[src/rtl/rr_arbiter_if.sv]
// -----------------------------------------------------------------------------
// rr_arbiter_if
// Bundle of request/grant signals between a set of requesters and the
// round-robin arbiter.
//   req      : per-requester request level, held until served
//   done     : one-cycle release pulse from the current owner
//   grant    : one-hot grant (registered in the arbiter)
//   grant_id : binary index of the granted requester
//   busy     : a grant is currently held
//   timeout  : one-cycle pulse after a grant was revoked by the hold limit
// Modports: master = requester side, slave = arbiter side.
// -----------------------------------------------------------------------------
interface rr_arbiter_if #(
  parameter int WIDTH = 8,
  parameter int IDW   = (WIDTH > 1) ? $clog2(WIDTH) : 1
);
  logic [WIDTH-1:0] req;
  logic             done;
  logic [WIDTH-1:0] grant;
  logic [IDW-1:0]   grant_id;
  logic             busy;
  logic             timeout;

  modport master (output req, done, input grant, grant_id, busy, timeout);
  modport slave  (input req, done, output grant, grant_id, busy, timeout);
endinterface

[src/rtl/rr_arbiter.sv]
// -----------------------------------------------------------------------------
// rr_arbiter
// Round-robin arbiter with a bounded hold time. A two-state FSM (IDLE/GRANT)
// issues one registered one-hot grant at a time. Priority rotates downward:
// the winner is the highest requesting index below the previous winner,
// wrapping to the highest requesting index overall. A grant ends on done,
// on the owner dropping its request, or after MAX_HOLD cycles; at least one
// IDLE cycle separates consecutive grants.
// Ports:
//   clk : clock, rising edge
//   rst : asynchronous active-high reset
//   bus : rr_arbiter_if.slave (req/done in, grant/grant_id/busy/timeout out)
// -----------------------------------------------------------------------------
module rr_arbiter #(
  parameter int WIDTH    = 8,
  parameter int MAX_HOLD = 16
) (
  input  logic         clk,
  input  logic         rst,
  rr_arbiter_if.slave  bus
);

  localparam int IDW = (WIDTH > 1) ? $clog2(WIDTH) : 1;
  localparam int CW  = $clog2(MAX_HOLD);

  typedef enum logic {IDLE, GRANT} state_t;

  state_t           state_q, state_d;
  logic [WIDTH-1:0] grant_q, grant_d;
  logic [IDW-1:0]   id_q, id_d;
  logic [IDW-1:0]   last_q, last_d;
  logic [CW-1:0]    cnt_q, cnt_d;
  logic             timeout_q, timeout_d;

  // Winner search: two priority encoders over req, one restricted to indices
  // below last_q and one unrestricted for the wrap-around case.
  logic [IDW-1:0] lo_id, hi_id, pick;
  logic           lo_found;

  always_comb begin
    lo_id    = '0;
    hi_id    = '0;
    lo_found = 1'b0;
    // Ascending scan: the last hit is the highest set index.
    for (int i = 0; i < WIDTH; i++) begin
      if (bus.req[i]) begin
        hi_id = IDW'(i);
        if (i < int'(last_q)) begin
          lo_id    = IDW'(i);
          lo_found = 1'b1;
        end
      end
    end
    pick = lo_found ? lo_id : hi_id;
  end

  // Release terms, evaluated only while in GRANT.
  logic at_limit, owner_done, owner_drop;
  assign at_limit   = (cnt_q == CW'(MAX_HOLD - 1));
  assign owner_done = bus.done;
  assign owner_drop = !bus.req[id_q];

  // NOTE: every signal written here gets a default first, so no path through
  // the case leaves a value unassigned and no latch is inferred.
  always_comb begin
    state_d   = state_q;
    grant_d   = grant_q;
    id_d      = id_q;
    last_d    = last_q;
    cnt_d     = cnt_q;
    timeout_d = 1'b0;
    unique case (state_q)
      IDLE: begin
        cnt_d = '0;
        if (|bus.req) begin
          state_d       = GRANT;
          grant_d       = '0;
          grant_d[pick] = 1'b1;
          id_d          = pick;
          last_d        = pick;
        end
      end
      GRANT: begin
        cnt_d = cnt_q + 1'b1;
        if (owner_done || owner_drop || at_limit) begin
          state_d   = IDLE;
          grant_d   = '0;
          cnt_d     = '0;
          // Only a pure hold-limit revocation is reported.
          timeout_d = at_limit && !owner_done && !owner_drop;
        end
      end
      default: state_d = IDLE;
    endcase
  end

  // NOTE: the reset is in the sensitivity list, so the outputs clear as soon
  // as rst rises, without waiting for a clock edge.
  always_ff @(posedge clk or posedge rst) begin
    if (rst) begin
      state_q   <= IDLE;
      grant_q   <= '0;
      id_q      <= '0;
      last_q    <= '0;
      cnt_q     <= '0;
      timeout_q <= 1'b0;
    end else begin
      // NOTE: non-blocking assignments so every register samples the
      // pre-edge values computed by the combinational block.
      state_q   <= state_d;
      grant_q   <= grant_d;
      id_q      <= id_d;
      last_q    <= last_d;
      cnt_q     <= cnt_d;
      timeout_q <= timeout_d;
    end
  end

  assign bus.grant    = grant_q;
  assign bus.grant_id = id_q;
  assign bus.busy     = (state_q == GRANT);
  assign bus.timeout  = timeout_q;

endmodule

[src/flat_wrapper.sv]
// flat-port wrapper written by rule: the top's interface ports become plain ports
module rr_arbiter_flat 
#(
  parameter int WIDTH    = 8,
  parameter int MAX_HOLD = 16
)
  (clk, rst, bus_req, bus_done, bus_grant, bus_grant_id, bus_busy, bus_timeout);
  rr_arbiter_if #(.WIDTH(WIDTH)) bus_i ();
  input  logic clk;
  input  logic rst;
  input wire logic [$bits(bus_i.req)-1:0] bus_req;
  input wire logic [$bits(bus_i.done)-1:0] bus_done;
  output wire logic [$bits(bus_i.grant)-1:0] bus_grant;
  output wire logic [$bits(bus_i.grant_id)-1:0] bus_grant_id;
  output wire logic [$bits(bus_i.busy)-1:0] bus_busy;
  output wire logic [$bits(bus_i.timeout)-1:0] bus_timeout;
  assign bus_i.req = bus_req;
  assign bus_i.done = bus_done;
  assign bus_grant = bus_i.grant;
  assign bus_grant_id = bus_i.grant_id;
  assign bus_busy = bus_i.busy;
  assign bus_timeout = bus_i.timeout;
  rr_arbiter #(.WIDTH(WIDTH), .MAX_HOLD(MAX_HOLD)) u_core (.clk(clk), .rst(rst), .bus(bus_i));
endmodule
[config.mk]
export PLATFORM = asap7
export DESIGN_NAME = rr_arbiter_flat
export DESIGN_NICKNAME = d
export VERILOG_FILES = /design/src/rtl/rr_arbiter_if.sv /design/src/rtl/rr_arbiter.sv /design/src/flat_wrapper.sv
export SDC_FILE = /design/constraint.sdc
export NUM_CORES = 1
export LEC_CHECK = 0
export ABC_CLOCK_PERIOD_IN_PS = 187
export BUFFER_PORTS_ARGS = -buffer_cell BUFx3_ASAP7_75t_R
export CAP_MARGIN = 10
export CELL_PAD_IN_SITES_DETAIL_PLACEMENT = 2
export CELL_PAD_IN_SITES_GLOBAL_PLACEMENT = 2
export CORE_UTILIZATION = 32
export CORNER = BC
export CTS_BUF_LIST = BUFx8_ASAP7_75t_R BUFx16f_ASAP7_75t_R
export CTS_CLUSTER_DIAMETER = 5
export DETAILED_ROUTE_END_ITERATION = 8
export PLACE_DENSITY_LB_ADDON = 0.05
export SKIP_LAST_GASP = 1
export SLEW_MARGIN = 20
export SYNTH_ARGS = -nofsm -noshare
export SYNTH_HDL_FRONTEND = slang
export SYNTH_SLANG_ARGS = --single-unit
[constraint.sdc]
# times in ps, capacitances in fF
create_clock -name clk -period 187 [get_ports clk]
set_input_delay 37.4 -clock clk [delete_from_list [all_inputs] [get_ports clk]]
set_output_delay 37.4 -clock clk [all_outputs]
set_load 0.5 [all_outputs]
[asap7_excerpts/config.mk]
# Some lines of asap7/config.mk
# A value set with ?= is a default, which the design's own settings replace.
export DONT_USE_CELLS          = *x1p*_ASAP7* *xp*_ASAP7*
export DONT_USE_CELLS          += SDF* ICG*
export MIN_ROUTING_LAYER       ?= M2
export MIN_CLK_ROUTING_LAYER   ?= M4
export MAX_ROUTING_LAYER       ?= M7
[asap7_excerpts/tech.lef]
# Some lines of asap7/lef/asap7_tech_1x_201209.lef
LAYER M1
  TYPE ROUTING ;
  DIRECTION VERTICAL ;
  PITCH 0.036 ;
  WIDTH 0.018 ;
END M1
LAYER M2
  TYPE ROUTING ;
  DIRECTION HORIZONTAL ;
  WIDTH 0.018 ;
  PITCH 0.045 0.036 ;
END M2
LAYER M3
  TYPE ROUTING ;
  DIRECTION VERTICAL ;
  PITCH 0.036 ;
  WIDTH 0.018 ;
END M3
LAYER M4
  TYPE ROUTING ;
  DIRECTION HORIZONTAL ;
  PITCH 0.048 ;
  WIDTH 0.024 ;
END M4
LAYER M5
  TYPE ROUTING ;
  DIRECTION VERTICAL ;
  PITCH 0.048 ;
  WIDTH 0.024 ;
END M5
LAYER M6
  TYPE ROUTING ;
  DIRECTION HORIZONTAL ;
  PITCH 0.064 ;
  WIDTH 0.032 ;
END M6
LAYER M7
  TYPE ROUTING ;
  DIRECTION VERTICAL ;
  PITCH 0.064 ;
  WIDTH 0.032 ;
  TYPE ROUTING ;
  DIRECTION VERTICAL ;
END M7
# Some lines of asap7/lef/asap7sc7p5t_28_R_1x_220121a.lef
SITE asap7sc7p5t
  CLASS CORE ;
  SIZE 0.054 BY 0.270 ;
END asap7sc7p5t
[asap7_excerpts/setRC.tcl]
# Some lines of asap7/setRC.tcl
# kohm/um and fF/um, for estimates until the routed wires are extracted.
set_layer_rc -layer M2 -resistance 4.62311E-02 -capacitance 1.84542E-01
set_layer_rc -layer M3 -resistance 3.63251E-02 -capacitance 1.53955E-01
set_layer_rc -layer M4 -resistance 2.03083E-02 -capacitance 1.89434E-01
set_layer_rc -layer M5 -resistance 1.93005E-02 -capacitance 1.71593E-01
set_layer_rc -layer M6 -resistance 1.18619E-02 -capacitance 1.76146E-01
set_layer_rc -layer M7 -resistance 1.25311E-02 -capacitance 1.47030E-01
set_wire_rc -signal -resistance 3.23151E-02 -capacitance 1.73323E-01
set_wire_rc -clock -resistance 5.13971E-02 -capacitance 1.44549E-01
[asap7_excerpts/cells.lib]
/* Excerpt of the cell library that the flow read, with its values unchanged. It holds, for a
   selection of cell families, the type with the most total area after synthesis (run 1). It also
   covers part of the worst setup path after synthesis (run 1). Delay tables are given for some arcs
   of that path, cut to the rows and columns near its slews and loads. Where several tables fit an
   arc's edges, the slowest sets its delay; tables that set no delay on this path are left out. All
   files have the units and conditions of the first. Other cells, attributes and tables are omitted.
   */
/* asap7/lib/NLDM/asap7sc7p5t_AO_RVT_FF_nldm_211120.lib.gz */
library (asap7sc7p5t_AO_RVT_FF_nldm_211120) {
  delay_model : table_lookup;
  capacitive_load_unit (1,ff);
  leakage_power_unit : "1pW";
  time_unit : "1ps";
  voltage_unit : "1V";
  nom_temperature : 0;
  nom_voltage : 0.77;
  operating_conditions (PVT_0P77V_0C) {
    process : 1;
    temperature : 0;
    voltage : 0.77;
  }
  lu_table_template (delay_template_7x7_x1) {
    variable_1 : input_net_transition;
    variable_2 : total_output_net_capacitance;
  }
  cell (AO21x1_ASAP7_75t_R) {
    area : 0.08748;
    leakage_power () {
      value : 82.0151;
    }
    pin (Y) {
      direction : output;
      function : "(A1 * A2) + (B)";
      max_capacitance : 46.08;
    }
    pin (A1) {
      direction : input;
      capacitance : 0.620008;
    }
    pin (A2) {
      direction : input;
      capacitance : 0.634173;
    }
    pin (B) {
      direction : input;
      capacitance : 0.634463;
    }
  }
  cell (AO32x2_ASAP7_75t_R) {
    area : 0.13122;
    pin (Y) {
      direction : output;
      function : "(A1 * A2 * A3) + (B1 * B2)";
      max_capacitance : 92.16;
      timing () {
        related_pin : "B1";
        timing_sense : positive_unate;
        timing_type : combinational;
        when : "(A1 * A2 * !A3 * B2)";
        cell_rise (delay_template_7x7_x1) {
          index_1 ("5, 10, 20");
          index_2 ("1.44, 2.88");
          values ( \
            "20.9609, 24.0668", \
            "22.4405, 25.5606", \
            "25.3464, 28.4376" \
          );
        }
      }
    }
    pin (A1) {
      direction : input;
      capacitance : 0.561922;
    }
    pin (A2) {
      direction : input;
      capacitance : 0.469544;
    }
    pin (A3) {
      direction : input;
      capacitance : 0.517215;
    }
    pin (B1) {
      direction : input;
      capacitance : 0.487359;
    }
    pin (B2) {
      direction : input;
      capacitance : 0.443631;
    }
  }
}
/* asap7/lib/NLDM/asap7sc7p5t_INVBUF_RVT_FF_nldm_220122.lib.gz */
library (asap7sc7p5t_INVBUF_RVT_FF_nldm_211120) {
  lu_table_template (delay_template_7x7_x1) {
    variable_1 : input_net_transition;
    variable_2 : total_output_net_capacitance;
  }
  cell (BUFx6f_ASAP7_75t_R) {
    area : 0.1458;
    pin (Y) {
      direction : output;
      function : "A";
      max_capacitance : 184.32;
      timing () {
        related_pin : "A";
        timing_sense : positive_unate;
        timing_type : combinational;
        cell_rise (delay_template_7x7_x1) {
          index_1 ("20, 40");
          index_2 ("2.88, 5.76, 11.52, 23.04");
          values ( \
            "15.2904, 17.0001, 19.9247, 25.3504", \
            "18.7636, 20.5212, 23.5191, 28.9429" \
          );
        }
      }
    }
    pin (A) {
      direction : input;
      capacitance : 1.33316;
    }
  }
  cell (INVx1_ASAP7_75t_R) {
    area : 0.04374;
    leakage_power () {
      value : 32.6162;
    }
    pin (Y) {
      direction : output;
      function : "!A";
      max_capacitance : 46.08;
    }
    pin (A) {
      direction : input;
      capacitance : 0.683716;
    }
  }
}
/* asap7/lib/NLDM/asap7sc7p5t_OA_RVT_FF_nldm_211120.lib.gz */
library (asap7sc7p5t_OA_RVT_FF_nldm_211120) {
  lu_table_template (delay_template_7x7_x1) {
    variable_1 : input_net_transition;
    variable_2 : total_output_net_capacitance;
  }
  cell (OA211x2_ASAP7_75t_R) {
    area : 0.11664;
    pin (Y) {
      direction : output;
      function : "(A1 * B * C) + (A2 * B * C)";
      max_capacitance : 92.16;
      timing () {
        related_pin : "C";
        timing_sense : positive_unate;
        timing_type : combinational;
        when : "(A1 * A2 * B)";
        cell_fall (delay_template_7x7_x1) {
          index_1 ("5, 10");
          index_2 ("1.44, 2.88, 5.76");
          values ( \
            "27.1437, 30.0481, 34.6625", \
            "28.6706, 31.5883, 36.2155" \
          );
        }
      }
    }
    pin (A1) {
      direction : input;
      capacitance : 0.541166;
    }
    pin (A2) {
      direction : input;
      capacitance : 0.570419;
    }
    pin (B) {
      direction : input;
      capacitance : 0.437017;
    }
    pin (C) {
      direction : input;
      capacitance : 0.447261;
    }
  }
}
/* asap7/lib/NLDM/asap7sc7p5t_SIMPLE_RVT_FF_nldm_211120.lib.gz */
library (asap7sc7p5t_SIMPLE_RVT_FF_nldm_250407) {
  lu_table_template (delay_template_7x7) {
    variable_1 : input_net_transition;
    variable_2 : total_output_net_capacitance;
  }
  cell (AND2x2_ASAP7_75t_R) {
    area : 0.08748;
    cell_leakage_power : 91.3895;
    leakage_power () {
      value : 91.3895;
    }
    pin (Y) {
      direction : output;
      function : "(A * B)";
      max_capacitance : 92.16;
    }
    pin (A) {
      direction : input;
      capacitance : 0.565527;
    }
    pin (B) {
      direction : input;
      capacitance : 0.577011;
    }
  }
  cell (NAND2x1_ASAP7_75t_R) {
    area : 0.08748;
    pin (Y) {
      direction : output;
      function : "(!A) + (!B)";
      max_capacitance : 46.08;
      timing () {
        related_pin : "A";
        timing_sense : negative_unate;
        timing_type : combinational;
        cell_fall (delay_template_7x7) {
          index_1 ("10, 20");
          index_2 ("0.72, 1.44");
          values ( \
            "6.52672, 8.19198", \
            "7.63134, 9.55224" \
          );
        }
      }
    }
    pin (A) {
      direction : input;
      capacitance : 1.07898;
    }
    pin (B) {
      direction : input;
      capacitance : 1.08055;
    }
  }
}
/* asap7/lib/NLDM/asap7sc7p5t_SEQ_RVT_FF_nldm_220123.lib */
library (asap7sc7p5t_SEQ_RVT_FF_nldm_220123) {
  lu_table_template (delay_template_7x7) {
    variable_1 : input_net_transition;
    variable_2 : total_output_net_capacitance;
  }
  cell (DFFASRHQNx1_ASAP7_75t_R) {
    area : 0.37908;
    leakage_power () {
      value : 190.671;
    }
    pin (QN) {
      direction : output;
      function : "IQN";
      max_capacitance : 46.08;
      timing () {
        related_pin : "CLK";
        timing_sense : non_unate;
        timing_type : rising_edge;
        cell_rise (delay_template_7x7) {
          index_1 ("5, 10");
          index_2 ("2.88, 5.76");
          values ( \
            "46.3054, 55.9834", \
            "47.8334, 57.5094" \
          );
        }
      }
    }
    pin (CLK) {
      direction : input;
      capacitance : 0.503152;
    }
    pin (D) {
      direction : input;
      capacitance : 0.623429;
    }
    pin (RESETN) {
      direction : input;
      capacitance : 0.802909;
    }
    pin (SETN) {
      direction : input;
      capacitance : 1.16446;
    }
    ff (IQN,IQNN) {
      clear : "!SETN";
      clocked_on : "CLK";
      next_state : "!D";
      preset : "!RESETN";
    }
  }
}
Word-level counts from Yosys, hierarchy flattened
Index checks and enable logic that the tools add are counted.
{ "totals": {"word_cells": 78, "out_inout_bits": 13, "ff_bits": 17} }
{ "classes": {"eq_ne": 3, "bitwise_logic": 1, "muxes": 48, "add_sub_neg": 1, "n_reduce_logical": 10, "order_cmp": 10} }
{ "ops": {"columns": ["cell", "count"], "rows": [
  ["$mux 3", 16],
  ["$mux 1", 22],
  ["$mux 8", 2],
  ["$pmux 8 s2", 1],
  ["$lt 3x3->1 const A", 3],
  ["$lt 3x4->1 const B", 2],
  ["$pmux 4 s2", 1],
  ["$reduce_or 8->1", 1],
  ["$lt 1x3->1 const A", 2],
  ["$lt 2x3->1 const A", 2],
  ["$add 4x1->4 const B", 1],
  ["$eq 4x4->1 const B", 1],
  ["$mux 2", 2],
  ["$mux 4", 1],
  ["$reduce_and 2->1", 2],
  ["$bmux 1 s3", 1],
  ["$demux 1 s3", 1],
  ["$ge 3x1->1 const B", 1],
  ["$logic_and 1x1->1", 3],
  ["$logic_not 1->1", 2],
  ["$logic_or 1x1->1", 2],
  ["$ne 2x1->1 const B", 1],
  ["$ne 2x2->1 const B", 1],
  ["$pmux 1 s2", 1],
  ["$not 1->1", 1]
]} }

Longest topological paths before layout
Gate-level depths: netlist (run 1).
{ "logic_depth": {"depth_word": 22, "depth_mapped": 7, "depth_no_buf": 6} }

Worst setup path after synthesis (run 1)
No wires, ideal clock.
{ "synth_timing": {"path_kind": "register -> register", "startpoint": "register u_core.id_q[0], in the netlist u_core.bus.grant_id[0]", "endpoint": "register u_core.grant_q[0], in the netlist u_core.bus.grant[0]", "n_path_buf": 1, "setup_slack_ps": -10.2, "synth_period_minus_slack_ps": 197.2, "arrival_time_ps": 182.4, "required_ps": 172.2, "path_stages_with_launch": 8, "cell_sequence": "DFFASRHQNx1 > BUFx6f > NAND2x1 > OA211x2 > OAI21x1 > OA211x2 > AO22x2 > AO32x2"} }
{ "synth_between": {"elab_chain_len": 22, "elab_cells_between_ends": 48, "classes_between": "order compare: 9; eq/ne: 1; mux: 33; reduce/logical: 5"} }
{ "synth_lines": {"columns": ["item", "line_no", "source"], "rows": [
  ["start, declared", "rr_arbiter.sv:30", "logic [IDW-1:0] id_q, id_d;"],
  ["start signal, assigned", "rr_arbiter.sv:112", "id_q <= id_d;"],
  ["$lt 1x3->1", null, null],
  ["$mux 1 (14 in series)", null, null],
  ["$mux 3", null, null],
  ["$lt 3x4->1 / $ge 3x1->1 (equally long branches)", null, null],
  ["$logic_and 1x1->1", null, null],
  ["$mux 1", null, null],
  ["$demux 1 s3", null, null],
  ["$mux 8", null, null],
  ["$pmux 8 s2", null, null],
  ["end signal, assigned", "rr_arbiter.sv:111", "grant_q <= grant_d;"],
  ["end, declared", "rr_arbiter.sv:29", "logic [WIDTH-1:0] grant_q, grant_d;"]
]} }
Several ways; a longest one is shown, not always the timed one. The select of a mux whose other input is x is not followed.
A chain may end at the register's enable or synchronous reset.

Worst setup path after layout (run 1)
{ "layout_timing": {"startpoint": "register u_core.id_q[0], in the netlist u_core.bus.grant_id[0]", "endpoint": "register u_core.grant_q[3], in the netlist u_core.bus.grant[3]"} }
The elaborated chain is that of the path after synthesis.

The excerpt's cells in the synthesized netlist (run 1)
{ "synth_cells_by_type": {"columns": ["cell_type", "count", "total_area_um2"], "rows": [
  ["DFFASRHQNx1", 17, 6.444],
  ["AO21x1", 12, 1.050],
  ["AO32x2", 8, 1.050],
  ["INVx1", 19, 0.831],
  ["AND2x2", 8, 0.700],
  ["OA211x2", 6, 0.700],
  ["NAND2x1", 7, 0.612],
  ["BUFx6f", 2, 0.292],
  ["types not in the excerpt (21)", 44, 4.461],
  ["all cells", 123, 16.140]
]} }

Worst setup path after synthesis (run 1), arc by arc
No wires, ideal clock.
{ "synth_launch": {"path_kind": "register -> register", "launch_clock_arrival_ps": 0.0} }
{ "synth_path_arcs": {"columns": ["cell_type", "pins", "edge_in_out", "input_slew_ps", "load_cap_fF", "arc_delay_ps"], "rows": [
  ["DFFASRHQNx1", "CLK->QN", "rise->rise", 0.0, 3.78, 47.8],
  ["BUFx6f", "A->Y", "rise->rise", 32.6, 6.87, 19.8],
  ["NAND2x1", "A->Y", "rise->fall", 11.0, 0.44, 6.0],
  ["OA211x2", "C->Y", "fall->fall", 5.6, 1.22, 26.9],
  ["OAI21x1", "A1->Y", "fall->rise", 10.7, 0.44, 8.6],
  ["OA211x2", "B->Y", "rise->rise", 9.8, 4.19, 26.0],
  ["AO22x2", "A2->Y", "rise->rise", 18.3, 3.90, 24.9],
  ["AO32x2", "B1->Y", "rise->rise", 16.3, 0.62, 22.5]
]} }
{ "synth_path_end": {"arrival_time_ps": 182.4, "required_ps": 172.2, "setup_slack_ps": -10.2} }

==> results.cfg, run 1 <==
[critical_path]
end_kind = register
start_kind = register
critical_path_class = register to register
cp_common_cell = OA211x2
r2r_start = u_core.bus.grant_id[0]
path_cells = BUFx6f -> INVx4 -> BUFx4f -> OA211x2 -> OA211x2 -> AO22x2 -> AO32x2
worstPathRequired_ps = 216
max_stage_delay_ps = 47
critPathLaunch = u_core.bus.grant_id[0]
critPathMaxFanout = 8
worstPathArrival_ps = 225
slowest_stage = DFFASRHQNx1

[synthesis]
synth.area.top_cells = DFFASRHQNx1 (40%), AO21x1 (6.5%), AO32x2 (6.5%), INVx1 (5.1%), AND2x2 (4.3%)
yosysSeqAreaShare_pct = 39.9
synth.avg_cell_area_um2 = 0.131
yosys_warnings = 1
synthCells = 123
netlist.area_leader.share_pct = 39.9
synth_cell_types = 29
syn_area_um2 = 16.1
synth_seq_cells = 17
synth_area_leader_cell = DFFASRHQNx1

[power]
p_clk_share_pct = 12.1
vdd_ir_drop_max_v = 0.00588
swShare_pct = 37.4
total_power_w = 0.000978
power_frac_comb_pct = 66.0
leakagePower_nw = 12.4
switchingPower_w = 0.000366
seqPwrFrac_pct = 21.9
p_per_area_nw_per_um2 = 42300
internal_power_w = 0.000612

[layout]
drive_gt1_share_pct = 50.3
most-common-layout-cells = BUFx3 (47), INVx1 (20), DFFASRHQNx1 (17), TIEHIx1 (17), AO21x1 (12)
nFillCells = 362
seq_area_um2 = 6.44
fin_nets = 201
num_antenna_cells = 0
fin_util_pct = 46.5
syn2layout_area_growth_pct = 43.2
layout_commonest_cell = BUFx3
multi_input_area_um2 = 8.27

[global_routing]
grt_max_degree = 18
grt_pass1_wl_um = 671
grt_pass1_vias = 1421
overflow = 0
grt_usage_pct = 6.56

[timing]
tightestPinTransition_ps = 105
drv_slew = 0
period_needed_ps = 196
slew-limit-headroom_pct = 67.2
hold_violations = 0
fin_skew_ps = 0.635
setup_ws_ps = -8.87
final.period_utilization_pct = 105
setup_viol = 9
grt_setup_unrepaired = yes
fmax_ghz = 5.11

[run_status]
violations = negative setup slack
outcome = finished, violations left

[die]
initial_core_util_pct = 32.5
io_pins = 24
dieArea_um2 = 82.8
die_x_um = 9.10
die_h_um = 9.10
rows = 26
coreArea_um2 = 49.7

[clocking]
clock_latency_ps = 33
root_buffer = BUFx8
cts_buffer_depth = 2
cts_sinks = 17
cts_buffers = 3
clk_pin_slew_ps = 11
cts_htree_levels = 1
cts_tree = done

[placed_design]
post-place-ws_ps = -7.70
gp_congestion = 0.516
dp_hpwl_um = 335
io_buffer_count = 23

[drt]
num_vias = 1416
drtIter0Drc = 20
ant_nets = 0
wl_per_cell_um = 1.72
dr.pass1.iters = 2
routed_wl_um = 414
drcViolationCount = 0
via_per_inst = 5.88

[flow_run]
max-cap-violations = 0

[hold_path]
hp-class = primary input to asynchronous set/reset pin
==> routing by layer <==
metal	vias to the layer above	routed length (um)	track usage (%)
M4	21	20	2.26
M2	789	170	15.1
M3	62	213	13.2
M7	-	0	0
M5	0	11	1.29
M6	0	0	0
M1	544	-	-
==> cells in the mapped netlist <==
library cell / number
OA211x2: 6
BUFx3: 1
NOR2x1: 4
OR3x2: 1
BUFx6f: 2
INVx2: 2
AND2x2: 8
AO22x1: 2
OR4x1: 1
AOI21x1: 2
DFFASRHQNx1: 17
OAI22x1: 1
AO21x1: 12
TIEHIx1: 1
OR3x1: 3
AND3x1: 3
AO32x2: 8
OAI21x1: 3
OR4x2: 1
OA21x2: 6
AO22x2: 1
OR2x2: 5
BUFx2: 1
XOR2x2: 1
INVx3: 1
AO32x1: 2
NAND2x1: 7
AOI22x1: 2
INVx1: 19
==> flip-flops by register name (all words and copies together) (netlist names) <==
signal and cells:
u_core.bus.grant 8, u_core.cnt_q 4, u_core.bus.grant_id 3, u_core.bus.busy 1, u_core.bus.timeout 1
==> logic make-up after synthesis <==
family / share of synthesized area, %
XOR/XNOR: 0.994
flip-flops: 39.9
AND/OR/NAND/NOR: 18.2
other: 0.271
buffers and inverters: 9.12
AO/OA/AOI/OAI: 31.4
==> worst paths after layout <==
check                      cells past startpoint  slack [ps]             endpoint
max                                            7          -9  u_core.bus.grant[3]
min                                            2          25  u_core.bus.grant[0]
max reg2reg                                    7          -9  u_core.bus.grant[3]
min reg2reg                                    2          49      u_core.cnt_q[2]
max in group asynchronous                      2         143      u_core.cnt_q[0]
min in group clk                               2          49      u_core.cnt_q[2]
==> power groups by stage <==
stage                     clock [W]  sequential (W)  combinational, W
after floorplan                   0        0.000211          0.000420
after global placement            0        0.000214          0.000627
after detailed placement          0        0.000216          0.000632
after CTS                  0.000120        0.000213          0.000638
after global routing       0.000126        0.000218          0.000677
final                      0.000119        0.000214          0.000645
==> worst max-delay path: cells and delay by family, from the launching register on <==
family / cells / cell delay, ps
AO/OA/AOI/OAI: 4 / 99
flip-flops: 1 / 47
buffers and inverters: 3 / 41
==> timing repair <==
item / CTS / global route
cloned: 0 / 1
gates resized for setup: 1 / 6
setup endpoints to repair: 9 / 11
pin swaps: 0 / 15
setup buffers: 0 / 0
hold buffers: 0 / 0
==> area by class of cell <==
class	instances	share of cell area, %
clock buffers	3	2.27
clock inverters	1	0.189
inverters	22	4.54
multi-input cells	79	35.8
flip-flops and latches	17	27.9
well taps	52	6.56
tie cells	17	3.22
repair buffers	50	19.6
==> stage by stage <==
| step | setup TNS, ps | cell area (um2) | instances | hold slack (ps) |
|---|---|---|---|---|
| 5_1_grt | -116 | 23.1 | 241 | 28.8 |
| 6_report | -68.7 | 23.1 | 241 | 25.1 |
| 4_1_cts | -57.8 | 22.9 | 240 | 27.4 |
| 3_5_place_dp | -76.4 | 22.3 | 236 | 48.5 |
| 3_3_place_gp | -67.6 | 22.3 | 236 | 48.0 |
| 2_1_floorplan | -58.0 | 16.8 | 139 | 45.9 |
(Power assumes the default switching activity.)
==> inputs of run 2 (changes only) <==
--- a/config.mk
+++ b/config.mk
@@ -6,15 +6,15 @@
 export NUM_CORES = 1
 export LEC_CHECK = 0
 export ABC_CLOCK_PERIOD_IN_PS = 187
-export BUFFER_PORTS_ARGS = -buffer_cell BUFx3_ASAP7_75t_R
 export CAP_MARGIN = 10
 export CELL_PAD_IN_SITES_DETAIL_PLACEMENT = 2
 export CELL_PAD_IN_SITES_GLOBAL_PLACEMENT = 2
-export CORE_UTILIZATION = 32
+export CORE_UTILIZATION = 36
 export CORNER = BC
 export CTS_BUF_LIST = BUFx8_ASAP7_75t_R BUFx16f_ASAP7_75t_R
 export CTS_CLUSTER_DIAMETER = 5
 export DETAILED_ROUTE_END_ITERATION = 8
+export DONT_BUFFER_PORTS = 1
 export PLACE_DENSITY_LB_ADDON = 0.05
 export SKIP_LAST_GASP = 1
 export SLEW_MARGIN = 20
==> run 2 against run 1 <==
Effect of this change:
- clock-buffer cell count stayed put
- largest power group unchanged
- die area decreased by 8.7%
- first-iteration DRC count increased by 75%
- non-clock buffer count down 32
- critical path depth stayed put
- the run still ends with negative setup slack unresolved
- cell area down 13%
- combinational power fell by 15%
- maximum frequency up 3.6%
- register-to-register slack better by 7 ps
- cell count down 15%
- clock power hardly changed
==> results.cfg, run 2 (synthesis gave the netlist of run 1 again) <==
[die]
rows = 24
initial_core_util_pct = 37.5
dieArea_um2 = 75.6
die_x_um = 8.70
io_pins = 24
coreArea_um2 = 43.0
die_h_um = 8.70

[clocking]
cts_buffer_depth = 2
cts_setup_buffers = 0
cts_sinks = 17
hold_buffers = 0
clock_latency_ps = 33
cts_tree = done
cts_htree_levels = 1
clk_pin_slew_ps = 10
root_buffer = BUFx8
cts_buffers = 3

[timing]
fin_hold_ws_ps = 16.3
setup_viol = 8
fin_skew_ps = 1.14
hold_violations = 0
final.period_utilization_pct = 101
slew-limit-headroom_pct = 66.9
fmax_ghz = 5.29
setup_ws_ps = -2.11
tightestPinTransition_ps = 106
fin_setup_tns_ps = -9.61
drv_slew = 0
grt_setup_unrepaired = yes
period_needed_ps = 189

[drt]
wl_per_cell_um = 1.82
drtIter0Drc = 35
drcViolationCount = 0
num_vias = 1293
routed_wl_um = 373
via_per_inst = 6.31
ant_nets = 0
dr.pass1.iters = 3

[hold_path]
hp-class = primary input to asynchronous set/reset pin

[critical_path]
start_kind = register
worstPathArrival_ps = 209
worstPathRequired_ps = 206
rrSetupSlack_ps = -2
r2r_start = u_core.bus.grant_id[1]
critical_path_class = register to register
worstRegToRegCells = 7
rr_endpoint = u_core.bus.grant[7]
end_kind = register
critPathMaxFanout = 8

[power]
switchingPower_w = 0.000340
leakagePower_nw = 9.86
p_per_area_nw_per_um2 = 43600
power_frac_comb_pct = 62.3
p_clk_share_pct = 13.5
internal_power_w = 0.000536
seqPwrFrac_pct = 24.2
swShare_pct = 38.8
vdd_ir_drop_max_v = 0.00614

[global_routing]
grt_pass1_wl_um = 607
grt_max_degree = 18
grt_pass1_vias = 1209
grt_usage_pct = 6.35
overflow = 0

[layout]
nFillCells = 310
most-common-layout-cells = INVx1 (20), DFFASRHQNx1 (17), TIEHIx1 (17)
fin_area_um2 = 20.1
fin_util_pct = 46.7
drive_gt1_share_pct = 40.1
fin_cells = 205
syn2layout_area_growth_pct = 24.6
layout_commonest_cell = INVx1
num_antenna_cells = 0
fin_nets = 169
largest_reg_flops = 8

[placed_design]
dp_hpwl_um = 306
io_buffer_count = 0
gp_congestion = 0.518
dp.cells = 201
place_area_um2 = 19.5

[run_status]
outcome = finished, violations left
violations = negative setup slack

[flow_run]
max-cap-violations = 0
## run 2: power groups by stage
stage	Clock, W	Sequential (W)	Combinational (W)
3_3_place_gp	0	0.000215	0.000535
6_report	0.000118	0.000212	0.000546
5_1_grt	0.000122	0.000215	0.000574
3_5_place_dp	0	0.000216	0.000540
4_1_cts	0.000119	0.000213	0.000548
2_1_floorplan	0	0.000211	0.000420
## run 2: worst max path at each step
stage | end | start | slack (ps) | cells after the start
CTS | u_core.bus.grant[3] | u_core.bus.grant_id[0] | -2 | 7
global route | u_core.bus.grant[3] | u_core.bus.grant_id[1] | -8 | 7
floorplan | u_core.bus.grant[2] | u_core.bus.grant_id[0] | -7 | 7
global placement | u_core.bus.grant[7] | u_core.bus.grant_id[0] | -5 | 7
detailed placement | u_core.bus.grant[7] | u_core.bus.grant_id[0] | -8 | 7
finish | u_core.bus.grant[7] | u_core.bus.grant_id[1] | -2 | 7
## run 2: final cells by class
cell class	instances	area [um2]	share of cell area (%)
Tap cell	48	1.40	6.96
Multi-Input combinational cell	79	8.21	40.8
Sequential cell	17	6.44	32.1
Inverter	22	1.05	5.22
Timing Repair Buffer	18	1.69	8.41
Tie cell	17	0.744	3.70
Clock buffer	3	0.525	2.61
Clock inverter	1	0.0437	0.218
## run 2: what timing repair did
| action | CTS | global route |
|---|---|---|
| gates resized for setup | 4 | 0 |
| gates cloned | 0 | 0 |
| hold endpoints to repair | 0 | 0 |
| endpoints found under the setup margin | 9 | 9 |
| pin swaps | 6 | 1 |
## run 2: routing by layer
metal	part of all wire, %	up-vias	GRT usage, %	wire (um)
M5	3.5	0	1.36	13
M7	0	-	0	0
M3	49	58	12.2	181
M6	0	0	0	0
M1	-	480	-	-
M4	8.3	20	2.76	31
M2	40	735	14.6	148
## run 2: critical path, cell delays in order, from the launching register on
cell and delay [ps]:
DFFASRHQNx1 42, BUFx6f 17, INVx5 7, OA211x2 27, OAI21x1 10, OA211x2 21, AO22x2 23, AO32x2 24
## run 2: per-stage QoR
step | power, W | setup slack (ps)
floorplan | 0.000631 | -7.25
global placement | 0.000749 | -4.55
detailed placement | 0.000755 | -7.78
CTS | 0.000880 | -2.16
global route | 0.000911 | -7.83
finish | 0.000876 | -2.11
==> inputs of run 3 (changes only) <==
--- a/config.mk
+++ b/config.mk
@@ -5,11 +5,12 @@
 export SDC_FILE = /design/constraint.sdc
 export NUM_CORES = 1
 export LEC_CHECK = 0
+export ABC_AREA = 1
 export ABC_CLOCK_PERIOD_IN_PS = 187
 export CAP_MARGIN = 10
 export CELL_PAD_IN_SITES_DETAIL_PLACEMENT = 2
 export CELL_PAD_IN_SITES_GLOBAL_PLACEMENT = 2
-export CORE_UTILIZATION = 36
+export CORE_UTILIZATION = 37
 export CORNER = BC
 export CTS_BUF_LIST = BUFx8_ASAP7_75t_R BUFx16f_ASAP7_75t_R
 export CTS_CLUSTER_DIAMETER = 5
==> run 3 against run 2 <==
Effect of this change:
- the run still ends with negative setup slack unresolved
- combinational power rose by 36%
- synthesized area up 20%
- synthesized cell count increased by 20%
- first-iteration DRC count is 43% lower
- via count increased by 2.9%
- clock-buffer cell count is the same
==> results.cfg, run 3 <==
[global_routing]
overflow = 0
grt_pass1_vias = 1384
grt_usage_pct = 6.14
grt_pass1_wl_um = 661
grt_max_degree = 18

[drt]
wl_per_cell_um = 1.69
dr.pass1.iters = 2
ant_nets = 0
routed_wl_um = 405
via_per_inst = 5.55
drcViolationCount = 0
num_vias = 1331
drtIter0Drc = 20

[layout]
layout_commonest_cell = OAI21x1
fin_cells = 240
num_antenna_cells = 0
syn2layout_area_growth_pct = 24.9
largest_reg_flops = 8
drive_gt1_share_pct = 29.8
fin_nets = 200
most-common-layout-cells = OAI21x1 (30), INVx1 (25), NOR2x1 (17), DFFASRHQNx1 (17), TIEHIx1 (17)

[critical_path]
end_kind = register
path_cells = BUFx6f -> INVx8 -> OAI21x1 -> NAND2x2 -> OAI21x1 -> NOR2x2 -> NOR2x2 -> NAND2x2 -> OAI21x1
critical_path_class = register to register
worst-path-buf-inv = 2
max_stage_delay_ps = 45
worstPathArrival_ps = 213
slowest_stage = DFFASRHQNx1
critPathMaxFanout = 5
crit_family = compound AO/OA/AOI/OAI gates
worstPathRequired_ps = 206
start_kind = register
cp_common_cell = OAI21x1

[timing]
drv_slew = 0
slew-limit-headroom_pct = 65.1
setup_ws_ps = -7.08
final.period_utilization_pct = 104
fmax_ghz = 5.15
period_needed_ps = 194
fin_skew_ps = 1.50
setup_viol = 10
grt_setup_unrepaired = yes
fin_hold_ws_ps = 16.8
hold_violations = 0
tightestPinTransition_ps = 112

[clocking]
cts_tree = done
cts_sinks = 17
hold_buffers = 0
cts_buffers = 3
root_buffer = BUFx8
clock_latency_ps = 34
cts_buffer_depth = 2
clk_pin_slew_ps = 11
cts_htree_levels = 1

[power]
p_per_area_nw_per_um2 = 43900
vdd_ir_drop_max_v = 0.00690
leakagePower_nw = 12.0

[placed_design]
io_buffer_count = 0
gp_congestion = 0.559
dp.cells = 231
dp_hpwl_um = 342

[die]
io_pins = 24
dieArea_um2 = 85.4
initial_core_util_pct = 38.5
rows = 26
die_x_um = 9.24
coreArea_um2 = 50.4
die_h_um = 9.24

[synthesis]
synth_area_leader_cell = DFFASRHQNx1
synth.avg_cell_area_um2 = 0.131
synthCells = 148
yosys_warnings = 1
yosysSeqAreaShare_pct = 33.2
synth_most_common_cell = OAI21x1
synth_top_flop_cell = DFFASRHQNx1
synth_cell_types = 25
synth_seq_cells = 17
syn_area_um2 = 19.4
netlist.area_leader.share_pct = 33.2
synth_common_cells = OAI21x1 (30), INVx1 (24), NOR2x1 (18)
synth.area.top_cells = DFFASRHQNx1 (33%), OAI21x1 (18%), NOR2x1 (8.1%), INVx1 (5.4%), NAND2x1 (5.0%)
ys_async_sr_fraction_pct = 100

[run_status]
outcome = finished, violations left
violations = negative setup slack

[flow_run]
max-cap-violations = 0

[hold_path]
hp-class = primary input to asynchronous set/reset pin
## run 3: cell types whose count changed after synthesis, sizes merged, moves of 3 or more
cell	previous run	this run
OA21	6	2
NAND3	0	3
AO22	3	0
INV	22	31
NAND2	7	15
OA211	6	0
OR3	4	0
OR2	5	0
NOR2	4	22
AO21	12	6
AO32	10	0
OAI21	3	30
## run 3: kinds of logic after synthesis
family                    after synthesis  synth area share (%)
xor gates and xnor gates                1                 0.826
AOI/OAI and AO/OA                      44                  26.1
buffers and inverters                  34                  11.0
and+or+nand+nor                        51                  28.7
DFF                                    17                  33.2
other                                   1                 0.225
## run 3: layout make-up
| class | instances | area [um2] |
|---|---|---|
| flip-flops and latches | 17 | 6.44 |
| clock inverters | 1 | 0.0437 |
| multi-input cells | 96 | 11.0 |
| inverters | 31 | 1.59 |
| repair buffers | 23 | 2.42 |
| clock buffers | 3 | 0.525 |
| fillers | 365 | 26.2 |
| well taps | 52 | 1.52 |
| tie cells | 17 | 0.744 |
## run 3: worst paths after layout
path / slack [ps] / from / to / cells past startpoint
max in group asynchronous: 152 / rst / u_core.bus.grant_id[2] / 1
max: -7 / u_core.bus.grant_id[1] / u_core.bus.grant[7] / 9
min: 17 / rst / u_core.bus.grant[7] / 1
min in group clk: 31 / bus_done / u_core.cnt_q[2] / 4
min reg2reg: 46 / u_core.bus.grant[2] / u_core.bus.grant[2] / 3
max reg2reg: -7 / u_core.bus.grant_id[1] / u_core.bus.grant[7] / 9
## run 3: power breakdown
part	leakage [nW]	total, W	switching, W	internal, W
clock network	0.473	0.000119	0.0000455	0.0000739
logic	9.79	0.000742	0.000426	0.000316
registers	1.78	0.000203	0.0000308	0.000172
## run 3: per-layer routing
layer  track usage [%]  wire [um]  share of wire (%)
M5               0.986         15                3.7
M6                   0          0                  0
M3                13.4        212                 52
M4                2.31         21                5.2
M2                12.8        156                 39
M7                   0          0                  0
## run 3: through the flow
stage / setup slack, ps / instance area [um2] / utilization, % / setup TNS [ps] / total power (W)
global placement: -3.84 / 23.0 / 45.6 / -16.7 / 0.000883
floorplan: 0.212 / 20.1 / - / 0 / 0.000743
detailed placement: -6.64 / 23.0 / 45.6 / -39.0 / 0.000891
finish: -7.08 / 24.2 / 48.1 / -49.8 / 0.00106
CTS: -6.05 / 23.7 / 47.1 / -43.3 / 0.00102
global route: -13.9 / 24.2 / 48.1 / -127 / 0.00111
## run 3: timing repair
action | 4_1_cts | 5_1_grt
resized for setup | 0 | 4
setup buffers | 2 | 3
pin swaps | 5 | 15
setup endpoints to repair | 9 | 12
